### config.mk
export PLATFORM = asap7
export DESIGN_NAME = mips_store_buffer
export DESIGN_NICKNAME = d
export VERILOG_FILES = /design/src/rtl/mips_store_buffer.sv
export SDC_FILE = /design/constraint.sdc
export NUM_CORES = 1
export LEC_CHECK = 0
export BUFFER_PORTS_ARGS = -buffer_cell BUFx2_ASAP7_75t_R
export CORE_ASPECT_RATIO = 1.5
export CORE_UTILIZATION = 43
export CORNER = TC
export DETAILED_ROUTE_END_ITERATION = 16
export HOLD_SLACK_MARGIN = 10.0
export PLACE_DENSITY_LB_ADDON = 0.2
export SKIP_LAST_GASP = 1
export SLEW_MARGIN = 20
export SYNTH_ARGS = -nofsm -noshare
export SYNTH_HDL_FRONTEND = slang
export SYNTH_SLANG_ARGS = --single-unit
export TNS_END_PERCENT = 50
### constraint.sdc
# times in ps, capacitances in fF
create_clock -name i_clk -period 1780 [get_ports i_clk]
set_input_delay 356 -clock i_clk [delete_from_list [all_inputs] [get_ports i_clk]]
set_output_delay 356 -clock i_clk [all_outputs]
set_load 10 [all_outputs]
### src/rtl/mips_store_buffer.sv
// -----------------------------------------------------------------------------
// mips_store_buffer
// Posted-write buffer between a single-cycle MIPS core's data port and data
// memory. Core stores are queued in a small in-order FIFO and drained to memory
// over a req/ack handshake, so the core keeps one-cycle store timing. Loads
// forward from the youngest matching buffered store, else read memory.
//
// Ports
//   i_clk, i_rst_n   clock (rising edge), asynchronous active-low reset
//   i_cpu_a          core data byte address (word granularity used)
//   i_cpu_we         core store strobe
//   i_cpu_re         core load strobe
//   i_cpu_wd         core store data
//   o_cpu_rd         load data to core (combinational)
//   o_stall          core must hold pc and retry the store (combinational)
//   o_mem_ra         memory read address (= i_cpu_a)
//   i_mem_rdata      memory read data (combinational from o_mem_ra)
//   o_mem_req        write request (registered)
//   o_mem_a          write address, word aligned (registered)
//   o_mem_wd         write data (registered)
//   i_mem_ack        memory accepted the write, sampled while o_mem_req=1
//   o_count          occupied entries
//   o_empty          no entries occupied
// -----------------------------------------------------------------------------
module mips_store_buffer #(
    parameter int DEPTH  = 4,
    parameter int ADDR_W = 32,
    parameter int DATA_W = 32
) (
    input  logic                       i_clk,
    input  logic                       i_rst_n,
    input  logic [ADDR_W-1:0]          i_cpu_a,
    input  logic                       i_cpu_we,
    input  logic                       i_cpu_re,
    input  logic [DATA_W-1:0]          i_cpu_wd,
    output logic [DATA_W-1:0]          o_cpu_rd,
    output logic                       o_stall,
    output logic [ADDR_W-1:0]          o_mem_ra,
    input  logic [DATA_W-1:0]          i_mem_rdata,
    output logic                       o_mem_req,
    output logic [ADDR_W-1:0]          o_mem_a,
    output logic [DATA_W-1:0]          o_mem_wd,
    input  logic                       i_mem_ack,
    output logic [$clog2(DEPTH):0]     o_count,
    output logic                       o_empty
);

    localparam int PTR_W = $clog2(DEPTH);
    localparam int CNT_W = PTR_W + 1;
    localparam int WA_W  = ADDR_W - 2;
    localparam logic [PTR_W-1:0] PTR_ONE = PTR_W'(1);
    localparam logic [CNT_W-1:0] CNT_FULL = CNT_W'(DEPTH);

    typedef enum logic [0:0] {
        ST_IDLE = 1'b0,
        ST_REQ  = 1'b1
    } state_t;

    state_t              r_state;
    state_t              w_state_next;

    logic [WA_W-1:0]     r_addr [DEPTH];
    logic [DATA_W-1:0]   r_data [DEPTH];
    logic [PTR_W-1:0]    r_rd_ptr;
    logic [PTR_W-1:0]    r_wr_ptr;
    logic [CNT_W-1:0]    r_count;
    logic [CNT_W-1:0]    w_count_next;

    logic                r_mem_req;
    logic [ADDR_W-1:0]   r_mem_a;
    logic [DATA_W-1:0]   r_mem_wd;
    logic                w_req_next;
    logic [ADDR_W-1:0]   w_a_next;
    logic [DATA_W-1:0]   w_wd_next;

    logic [WA_W-1:0]     w_cpu_wa;
    logic                w_merge_hit;
    logic [PTR_W-1:0]    w_merge_idx;
    logic                w_fwd_hit;
    logic [DATA_W-1:0]   w_fwd_data;
    logic                w_full;
    logic                w_stall;
    logic                w_push;
    logic                w_pop;
    logic                w_wr_en;
    logic [PTR_W-1:0]    w_wr_idx;
    logic [PTR_W-1:0]    w_ld_idx;
    logic [WA_W-1:0]     w_ld_wa;
    logic [DATA_W-1:0]   w_ld_data;

    assign w_cpu_wa = i_cpu_a[ADDR_W-1:2];

    // Scan entries oldest to youngest so the last hit is the youngest match.
    // The head is excluded from merging while it is under request (data frozen),
    // but still forwards to loads.
    always_comb begin : p_match
        logic [PTR_W-1:0] v_idx;
        v_idx       = '0;
        w_merge_hit = 1'b0;
        w_merge_idx = '0;
        w_fwd_hit   = 1'b0;
        w_fwd_data  = '0;
        for (int k = 0; k < DEPTH; k++) begin
            v_idx = r_rd_ptr + PTR_W'(k);
            if ((CNT_W'(k) < r_count) && (r_addr[v_idx] == w_cpu_wa)) begin
                w_fwd_hit  = 1'b1;
                w_fwd_data = r_data[v_idx];
                if ((k != 0) || (r_state == ST_IDLE)) begin
                    w_merge_hit = 1'b1;
                    w_merge_idx = v_idx;
                end else begin
                    w_merge_hit = w_merge_hit;
                end
            end else begin
                w_fwd_hit = w_fwd_hit;
            end
        end
    end

    // Enqueue / pop control. A same-cycle pop does not relieve a full stall.
    always_comb begin
        w_full       = (r_count == CNT_FULL);
        w_stall      = i_cpu_we & w_full & ~w_merge_hit;
        w_push       = i_cpu_we & ~w_full & ~w_merge_hit;
        w_pop        = (r_state == ST_REQ) & r_mem_req & i_mem_ack;
        w_wr_en      = i_cpu_we & ~w_stall;
        w_wr_idx     = w_merge_hit ? w_merge_idx : r_wr_ptr;
        w_count_next = r_count + CNT_W'(w_push) - CNT_W'(w_pop);
    end

    // Next head for the write port, bypassing a store landing in that slot
    // this very cycle so the request never carries stale data.
    always_comb begin
        w_ld_idx  = (r_state == ST_REQ) ? (r_rd_ptr + PTR_ONE) : r_rd_ptr;
        if (w_wr_en && (w_wr_idx == w_ld_idx)) begin
            w_ld_wa   = w_cpu_wa;
            w_ld_data = i_cpu_wd;
        end else begin
            w_ld_wa   = r_addr[w_ld_idx];
            w_ld_data = r_data[w_ld_idx];
        end
    end

    // Drain FSM next-state and next write-port values.
    always_comb begin
        w_state_next = r_state;
        w_req_next   = r_mem_req;
        w_a_next     = r_mem_a;
        w_wd_next    = r_mem_wd;
        case (r_state)
            ST_IDLE: begin
                if (r_count != '0) begin
                    w_state_next = ST_REQ;
                    w_req_next   = 1'b1;
                    w_a_next     = {w_ld_wa, 2'b00};
                    w_wd_next    = w_ld_data;
                end else begin
                    w_req_next   = 1'b0;
                end
            end
            ST_REQ: begin
                if (w_pop) begin
                    if (w_count_next != '0) begin
                        w_state_next = ST_REQ;
                        w_req_next   = 1'b1;
                        w_a_next     = {w_ld_wa, 2'b00};
                        w_wd_next    = w_ld_data;
                    end else begin
                        w_state_next = ST_IDLE;
                        w_req_next   = 1'b0;
                    end
                end else begin
                    w_req_next   = 1'b1;
                end
            end
            default: begin
                w_state_next = ST_IDLE;
                w_req_next   = 1'b0;
            end
        endcase
    end

    // FSM state and registered write-port outputs.
    always_ff @(posedge i_clk or negedge i_rst_n) begin
        if (!i_rst_n) begin
            r_state   <= ST_IDLE;
            r_mem_req <= 1'b0;
            r_mem_a   <= '0;
            r_mem_wd  <= '0;
        end else begin
            r_state   <= w_state_next;
            r_mem_req <= w_req_next;
            r_mem_a   <= w_a_next;
            r_mem_wd  <= w_wd_next;
        end
    end

    // FIFO pointers and occupancy.
    always_ff @(posedge i_clk or negedge i_rst_n) begin
        if (!i_rst_n) begin
            r_rd_ptr <= '0;
            r_wr_ptr <= '0;
            r_count  <= '0;
        end else begin
            r_count <= w_count_next;
            if (w_push) begin
                r_wr_ptr <= r_wr_ptr + PTR_ONE;
            end else begin
                r_wr_ptr <= r_wr_ptr;
            end
            if (w_pop) begin
                r_rd_ptr <= r_rd_ptr + PTR_ONE;
            end else begin
                r_rd_ptr <= r_rd_ptr;
            end
        end
    end

    // Entry storage: push writes address and data, merge rewrites data.
    always_ff @(posedge i_clk or negedge i_rst_n) begin
        if (!i_rst_n) begin
            for (int i = 0; i < DEPTH; i++) begin
                r_addr[i] <= '0;
                r_data[i] <= '0;
            end
        end else if (w_wr_en) begin
            r_addr[w_wr_idx] <= w_cpu_wa;
            r_data[w_wr_idx] <= i_cpu_wd;
        end else begin
            r_addr[w_wr_idx] <= r_addr[w_wr_idx];
            r_data[w_wr_idx] <= r_data[w_wr_idx];
        end
    end

    assign o_cpu_rd  = (i_cpu_re && w_fwd_hit) ? w_fwd_data : i_mem_rdata;
    assign o_stall   = w_stall;
    assign o_mem_ra  = i_cpu_a;
    assign o_mem_req = r_mem_req;
    assign o_mem_a   = r_mem_a;
    assign o_mem_wd  = r_mem_wd;
    assign o_count   = r_count;
    assign o_empty   = (r_count == '0);

endmodule

== Word-level counts from Yosys, hierarchy flattened ==
Index checks and enable logic that the tools add are counted.

* Register bits after elaboration: 320
* Latch bits: 0
* Memory bits (writable): 0
* Bits in read-only memories: 0
* Input port bits: 101
* Logic and storage cells: 148
* Memories: 0

* $add $sub $neg: 6
* Multiply operators: 0
* Div/mod/pow operators: 0
* $lt $le $gt $ge: 11
* Equal/unequal tests: 9
* Shift-type cells: 0
* Mux-type cells: 81
* Bitwise gates (word level): 16
* Reduce and logical (&&, ||, !) cells: 11

{| class="wikitable"
|+ Operators with widths
! operator !! number
|-
| 32-bit 2-to-1 mux || 25
|-
| 30-bit 2-to-1 mux || 14
|-
| 32-bit binary-select mux with 2-bit select || 6
|-
| 30-bit binary-select mux with 2-bit select || 6
|-
| 128-bit bitwise mux || 2
|-
| 120-bit bitwise mux || 2
|-
| 128-bit 2-to-1 mux || 1
|-
| 32-bit one-hot mux with 2 select lines || 2
|-
| 30-bit equality test || 4
|-
| 120-bit 2-to-1 mux || 1
|-
| 32-bit demux with 2-bit select || 1
|-
| 30-bit demux with 2-bit select || 1
|-
| 3-bit >= comparator (second input constant) || 6
|-
| 2-bit inverter with 3-bit output || 6
|-
| 2-bit 2-to-1 mux || 7
|-
| 1-bit 2-to-1 mux || 12
|-
| 1-bit logical AND || 7
|-
| 1-bit bitwise AND || 6
|-
| 1-bit by 3-bit < comparator with 1-bit output (first input constant) || 2
|-
| 2-bit by 3-bit < comparator with 1-bit output (first input constant) || 2
|-
| 2-bit by 1-bit != test with 1-bit output (second input constant) || 3
|-
| 3-bit nonzero test || 2
|-
| 2-bit by 1-bit adder with 2-bit output (second input constant) || 2
|-
| 2-bit adder (second input constant) || 2
|-
| 9 further kinds || 12
|}

== Depth between registers and ports, before layout ==
Gate-level depths: netlist (run 1).

* Depth in word-level cells: 19
* Gate-level depth with buffers: 26

== Least setup slack after synthesis (run 1) ==
No wires, ideal clock.

* Path type: input -> output
* Start: input port i_cpu_a[26]
* End: output port o_cpu_rd[10]
* Data arrival time: 834.5 ps
* Path slack: 589.5 ps
* Stages: 14
* Buffers on the path: 2
* Cells stage by stage: BUFx2 > INVx1 > XNOR2x2 > OR4x1 > OA21x2 > OR5x1 > OR2x2 > NOR3x1 > BUFx2 > OAI21x1 > OA211x2 > OAI21x1 > OA211x2 > AO21x1

* Cells in the longest elaborated chain, start to end: 8
* Elaborated cells between the ends (all ways): 18

{| class="wikitable"
|+ RTL lines
! what !! RTL line !! source
|-
| from (decl) || 32 || <nowiki>input logic [ADDR_W-1:0] i_cpu_a,</nowiki>
|-
| 30-bit equality test || 105 || <nowiki>if ((CNT_W'(k) < r_count) && (r_addr[v_idx] == w_cpu_wa)) begin</nowiki>
|-
| 1-bit logical AND || 105 ||
|-
| 1-bit 2-to-1 mux (4 in a row) || 105 ||
|-
| 1-bit logical AND || 235 || <nowiki>assign o_cpu_rd = (i_cpu_re && w_fwd_hit) ? w_fwd_data : i_mem_rdata;</nowiki>
|-
| 32-bit 2-to-1 mux * || 235 ||
|-
| to (decl) || 36 || <nowiki>output logic [DATA_W-1:0] o_cpu_rd,</nowiki>
|}

Every way passes the cells marked *; elsewhere a longest branch is shown, timed or not.

== Worst setup path in the final report (run 1) ==
* Start: register r_rd_ptr[0]
* End: output port o_cpu_rd[2]

* Cells in the longest elaborated chain, start to end: 12
* Elaborated cells between the ends (all ways): 49

{| class="wikitable"
|+ RTL lines
! what !! RTL line !! source
|-
| from (decl) || 64 || <nowiki>logic [PTR_W-1:0] r_rd_ptr;</nowiki>
|-
| from (signal assigned) || 212 || <nowiki>r_rd_ptr <= r_rd_ptr + PTR_ONE;</nowiki>
|-
| from (signal assigned) || 214 || <nowiki>r_rd_ptr <= r_rd_ptr;</nowiki>
|-
| 2-bit by 1-bit adder with 2-bit output / 2-bit inverter with 3-bit output (equally long branches) || 104, 105, 107 ||
|-
| 2-bit inverter with 3-bit output (not written as such) / 30-bit binary-select mux with 2-bit select (equally long branches) || 105, 107 ||
|-
| 30-bit binary-select mux with 2-bit select / 30-bit 2-to-1 mux (equally long branches) || 105 ||
|-
| 30-bit 2-to-1 mux (not written as such) || 105 ||
|-
| 30-bit 2-to-1 mux (not written as such) / 30-bit equality test (equally long branches) || 105 ||
|-
| 30-bit equality test / 1-bit logical AND (equally long branches) || 105 ||
|-
| 1-bit logical AND / 1-bit 2-to-1 mux (equally long branches) || 105 ||
|-
| 1-bit 2-to-1 mux (3 in a row) || 105 ||
|-
| 1-bit logical AND || 235 ||
|-
| 32-bit 2-to-1 mux * || 235 ||
|}

Every way passes the cells marked *; elsewhere a longest branch is shown, timed or not. The select of a mux whose other input is x is not followed.

==> metrics.cfg, run 1 <==
[placed_design]
place.gp.congestion = 0.704
placed_cells = 4654
hpwlAfterDp_um = 11600
dp_slack_ps = 483
place_area_um2 = 510
io_buffers = 228

[synth]
synth_ff_type = DFFASRHQNx1
netlist_area_um2 = 496
ys_types = 50
synth_async_sr_flop_share_pct = 100
synth_seq_area_share_pct = 24.3
syn-instance-count = 4112
postSynthAreaPerCell_um2 = 0.121
ys_ff_latch = 318
yosysWarnings = 1

[timing]
hold_violations = 0
fin_crit_sh_pct = 78.2
slew_violations = 0
fmax_mhz = 718
fin_ws_ps = 387
setup_tns_ps = 0
rsz0062_at_grt = false
slew-limit-headroom_pct = 13.7
tightest_slew_ps = 276
setup_viol = 0
min_period_ps = 1393
holdWs_ps = 62.8
finalClockSkew_ps = 10.6

[min_path]
whs_path_depth = 1
hold_path_end = r_data[15]
min_from = r_data[15]
worst_hold_path_type = flip-flop to flip-flop

[power]
power.density_nw_per_um2 = 5670
p_switching_mw = 1.51
p_int_mw = 1.43
netSwitchingFraction_pct = 51.3
p_leak_nw = 364
total_power_mw = 2.95
combPwrFrac_pct = 76.8
ir_worst_vdd_mv = 2.79
p_clk_share_pct = 5.9
p_seq_share_pct = 17.3

[worst_setup_path]
crit_required_ps = 1424
cp_data_arrival_time_ps = 1037
reg2reg_slack_ps = 510
r2r_end = o_mem_wd[8]
reg2regPathDepth = 24
worstPathMaxFanout = 184
worstSetupPathType = flip-flop to primary output
r2r_start = r_rd_ptr[0]
startpoint_type = flip-flop
cp-end-kind = primary output

[clock_tree]
clkTransAtPathRegs_ps = 19
postCtsHoldBufs = 0
numCtsBuffers = 20
clk_latency_ps = 97
numClockSinks = 318
htree_levels = 1
ctsResizeCount = 0
clock_tree.root_cell = BUFx8
clockBufferDepth = 3
cts_setup_buffers = 0
cts_tree = done

[layout]
fin_nets = 4400
fillers = 6264
area_growth_pct = 4.95
final_cell_area_um2 = 520
final_core_util_pct = 45.5
n_antenna_cell = 0
fin_cells = 4694
drive_above_1_share_pct = 34.8

[routing]
drt-total-wl_um = 17400
drcViolationCount = 0
vias = 43628
wl_per_cell_um = 3.71
route.antenna.remaining_nets = 0
drtIter0Drc = 1335
vias_per_cell = 9.29
detailedRoute.firstPassIterationCount = 4

[floorplan]
ioPinCount = 235
die_w_um = 29.7
die_h_um = 43.6
die_area_um2 = 1290
start_util_pct = 43.4
row_count = 153
core_area_um2 = 1140

[flow_run]
max_cap_violations = 0

[global_route]
grt_first_pass_wirelength_um = 24100
grt_max_degree = 185
track_usage_pct = 15.4
grt_pass1_vias = 36557
grt_overflow = 0

[status]
status = finished clean

placed cells by master (no fill, tap or decap), types with 56 or more instances in the layout:
cell type,instances
AND2x2,276
AND3x1,117
AO21x1,312
AO22x1,56
AOI21x1,61
AOI221x1,75
BUFx2,227
DFFASRHQNx1,318
INVx1,312
NAND2x1,456
NOR2x1,100
OA211x2,512
OA21x2,162
OAI21x1,92
OR2x2,78
OR3x1,198
OR4x1,61
OR5x1,86
TIEHIx1,318
XNOR2x2,110
power groups by stage:
stage	Combinational (mW)	Sequential [mW]	Clock [mW]
final	2.26	0.511	0.174
after global routing	2.32	0.517	0.180
after CTS	2.21	0.509	0.174
after detailed placement	2.21	0.514	0
after global placement	2.20	0.515	0
after floorplan	1.91	0.489	0
cell usage after synthesis, types with 75 or more instances:
| cell type | n | share of area [%] |
|---|---|---|
| INVx1 | 312 | 2.8 |
| AOI221x1 | 75 | 3.1 |
| NAND2x1 | 456 | 8.1 |
| OR2x2 | 78 | 1.4 |
| NOR2x1 | 100 | 1.8 |
| BUFx2 | 398 | 5.9 |
| AND2x2 | 276 | 4.9 |
| OR3x1 | 198 | 3.5 |
| DFFASRHQNx1 | 318 | 24 |
| OAI21x1 | 92 | 2.2 |
| XNOR2x2 | 110 | 3.6 |
| OA211x2 | 512 | 12 |
| AND3x1 | 117 | 2.1 |
| AO21x1 | 312 | 5.5 |
| OR5x1 | 86 | 2.0 |
| OA21x2 | 162 | 3.3 |
routing by layer:
metal	vias to the layer above	track usage, %	routed length [µm]
M3	3369	35.2	9300
M7	-	0.503	66
M4	581	2.51	1790
M1	14896	-	-
M6	8	0.00950	2
M5	12	5.34	958
M2	24762	31.0	5310
registers in the layout, indices dropped and copies added (netlist names):
| signal | cells |
|---|---|
| r_data | 128 |
| r_addr | 120 |
| o_mem_wd | 32 |
| o_mem_a | 30 |
| o_count | 3 |
| r_rd_ptr | 2 |
| r_wr_ptr | 2 |
| o_mem_req | 1 |
logic make-up (layout without fill, tap and decap cells):
family,Yosys count,after routing,synth area share [%]
AOI/OAI and AO/OA,1462,1462,35.2
xor gates and xnor gates,116,116,3.75
adders and majority gates,1,1,0.0412
buffers and inverters,758,639,9.50
DFF,318,318,24.3
other,2,320,0.0177
and+or+nand+nor,1455,1455,27.2
how the worst max path moves through the flow:
stage / from / to / slack (ps)
floorplan: i_cpu_a[26] / o_cpu_rd[10] / 590
finish: r_rd_ptr[0] / o_cpu_rd[2] / 387
CTS: r_rd_ptr[0] / o_cpu_rd[2] / 411
detailed placement: i_cpu_a[16] / o_cpu_rd[0] / 483
global placement: i_cpu_a[16] / o_cpu_rd[0] / 493
global route: r_rd_ptr[0] / o_cpu_rd[2] / 367
cell type report:
type | count | area (µm²) | area share (%)
Multi-Input combinational cell | 3034 | 328 | 63.0
Sequential cell | 318 | 121 | 23.2
Timing Repair Buffer | 290 | 24.6 | 4.73
Tie cell | 320 | 14.0 | 2.69
Inverter | 314 | 13.9 | 2.66
Tap cell | 383 | 11.2 | 2.15
Clock buffer | 26 | 7.23 | 1.39
Clock inverter | 9 | 0.860 | 0.165
critical path, stage by stage, from the launching register on:
cell and delay, ps:
DFFASRHQNx1 61, BUFx10 55, INVx4 99, BUFx6f 68, AO21x1 61, XNOR2x2 47, OA211x2 42, AOI21x1 16
OR5x1 28, OR4x1 86, AND3x2 76, AOI21x1 65, OA211x2 80, AO21x1 24, BUFx2 37
No activity file was read; power rests on OpenSTA's default activity.
==> run 2: changes to the inputs <==
==> constraint.sdc (replaced) <==
# times in ps, capacitances in fF
create_clock -name i_clk -period 1360 [get_ports i_clk]
set_input_delay 272 -clock i_clk [delete_from_list [all_inputs] [get_ports i_clk]]
set_output_delay 272 -clock i_clk [all_outputs]
set_load 10 [all_outputs]
==> run 2 against run 1 <==
Against the previous run: non-clock buffer count is 27 higher; setup slack worse by 350 ps; register-to-register slack worse by 370 ps; first-iteration DRC count is 16% lower; cell area is 0.98% higher; clock skew is 3.5 ps higher; routed wire length is 1.1% lower.
==> metrics.cfg, run 2 (same netlist as run 1, synthesis figures left out) <==
[placed_design]
dp_slack_ps = 253
io_buffers = 228
place_area_um2 = 513
hpwlAfterDp_um = 11900
place.gp.congestion = 0.736

[floorplan]
die_h_um = 43.6
ioPinCount = 235
start_util_pct = 43.4
row_count = 153
die_area_um2 = 1290
core_area_um2 = 1140
die_w_um = 29.7

[timing]
slew-limit-headroom_pct = 25.5
setup_viol = 0
hold_violations = 0
fmax_mhz = 756
min_period_ps = 1323
tightest_slew_ps = 238
fin_ws_ps = 36.7
fin_crit_sh_pct = 97.3
setup_tns_ps = 0
slew_violations = 0
finalClockSkew_ps = 14.1
rsz0062_at_grt = false
holdWs_ps = 61.5

[layout]
n_antenna_cell = 0
multi_input_area_um2 = 328
area.sequential_um2 = 121
fillers = 6225
area_growth_pct = 5.98
layout_common_cells = 512 x OA211x2, 456 x NAND2x1, 318 x DFFASRHQNx1, 318 x TIEHIx1
regMostFlops = r_data
fin_nets = 4426
drive_above_1_share_pct = 35.1
largest_reg_flops = 128
layout_commonest_cell = OA211x2
final_cell_area_um2 = 525

[worst_setup_path]
worstPathMaxFanout = 90
cp-end-kind = primary output
reg2reg_slack_ps = 137
crit_path_end = o_cpu_rd[22]
worstSetupPathType = flip-flop to primary output
cp_data_arrival_time_ps = 1051
r2r_start = r_rd_ptr[0]
r2r_end = o_mem_a[15]
reg2regPathDepth = 25
crit_required_ps = 1088
startpoint_type = flip-flop
crit_start = r_rd_ptr[0]

[global_route]
track_usage_pct = 15.2
grt_overflow = 0
grt_first_pass_wirelength_um = 23900
grt_pass1_vias = 36653
grt_max_degree = 160

[power]
total_power_mw = 3.87
ir_worst_vdd_mv = 3.50
power.density_nw_per_um2 = 7360
p_leak_nw = 372

[clock_tree]
clkTransAtPathRegs_ps = 19
numClockSinks = 318
clockBufferDepth = 3
postCtsHoldBufs = 0
clk_latency_ps = 96
numCtsBuffers = 19
cts_setup_buffers = 0
clock_tree.root_cell = BUFx8
cts_tree = done
htree_levels = 1
ctsResizeCount = 0

[min_path]
worst_hold_path_type = flip-flop to flip-flop

[routing]
route.antenna.remaining_nets = 0
wl_m2_um = 5170
drtIter0Drc = 1125
vias = 43393
route.m3.wl_um = 9440
wl_per_cell_um = 3.65
detailedRoute.firstPassIterationCount = 5
vias_per_cell = 9.20
drcViolationCount = 0
drt-total-wl_um = 17200
dr_wl_m4_um = 1630

[status]
status = finished clean

[flow_run]
max_cap_violations = 0

run 2: where the power goes:
part | internal (mW) | switching [mW] | leakage (nW) | total [mW]
Sequential | 0.499 | 0.172 | 58.6 | 0.671
Clock | 0.105 | 0.106 | 11.0 | 0.211
Combinational | 1.30 | 1.69 | 302 | 2.98
run 2: layer usage:
| metal | GRT usage, % | share of wire [%] | up-vias |
|---|---|---|---|
| M7 | 0.256 | 0.19 | - |
| M4 | 2.22 | 9.5 | 480 |
| M1 | - | - | 14944 |
| M6 | 0.0380 | 0.041 | 6 |
| M2 | 29.6 | 30 | 24734 |
| M5 | 5.41 | 5.5 | 8 |
| M3 | 35.9 | 55 | 3221 |
run 2: layout make-up:
type                       count  area share, %
multi-input combinational   3034           62.4
sequential                   318           23.0
timing repair buffer         317           5.78
tie                          320           2.67
inverter                     314           2.64
tap                          383           2.13
clock buffer                  24           1.26
clock inverter                 7          0.161
run 2: how the worst min path moves through the flow:
stage / endpoint / startpoint / depth (start not counted)
2_1_floorplan: r_data[0] / r_data[0] / 1
3_3_place_gp: r_data[0] / r_data[0] / 1
3_5_place_dp: r_data[0] / r_data[0] / 1
4_1_cts: r_data[0] / r_data[0] / 1
5_1_grt: r_data[0] / r_data[0] / 1
6_report: r_data[15] / r_data[15] / 1
run 2: critical path, cell delays in order, from the launching register on:
cell         delay [ps]
DFFASRHQNx1          76
BUFx10               53
BUFx24               47
BUFx3                96
AND2x2               57
AOI21x1              22
XNOR2x2              46
OR4x1                35
OA21x2               25
OR5x1                43
OR2x2                28
NOR3x1               19
BUFx6f               40
OA211x2              60
OAI21x1              18
OA211x2              51
AO21x1               23
BUFx2                35
run 2: per-stage QoR:
| stage | util [%] | instances |
|---|---|---|
| 2_1_floorplan | - | 4430 |
| 3_3_place_gp | 44.9 | 4672 |
| 3_5_place_dp | 44.9 | 4673 |
| 4_1_cts | 45.5 | 4704 |
| 5_1_grt | 46.0 | 4717 |
| 6_report | 46.0 | 4717 |
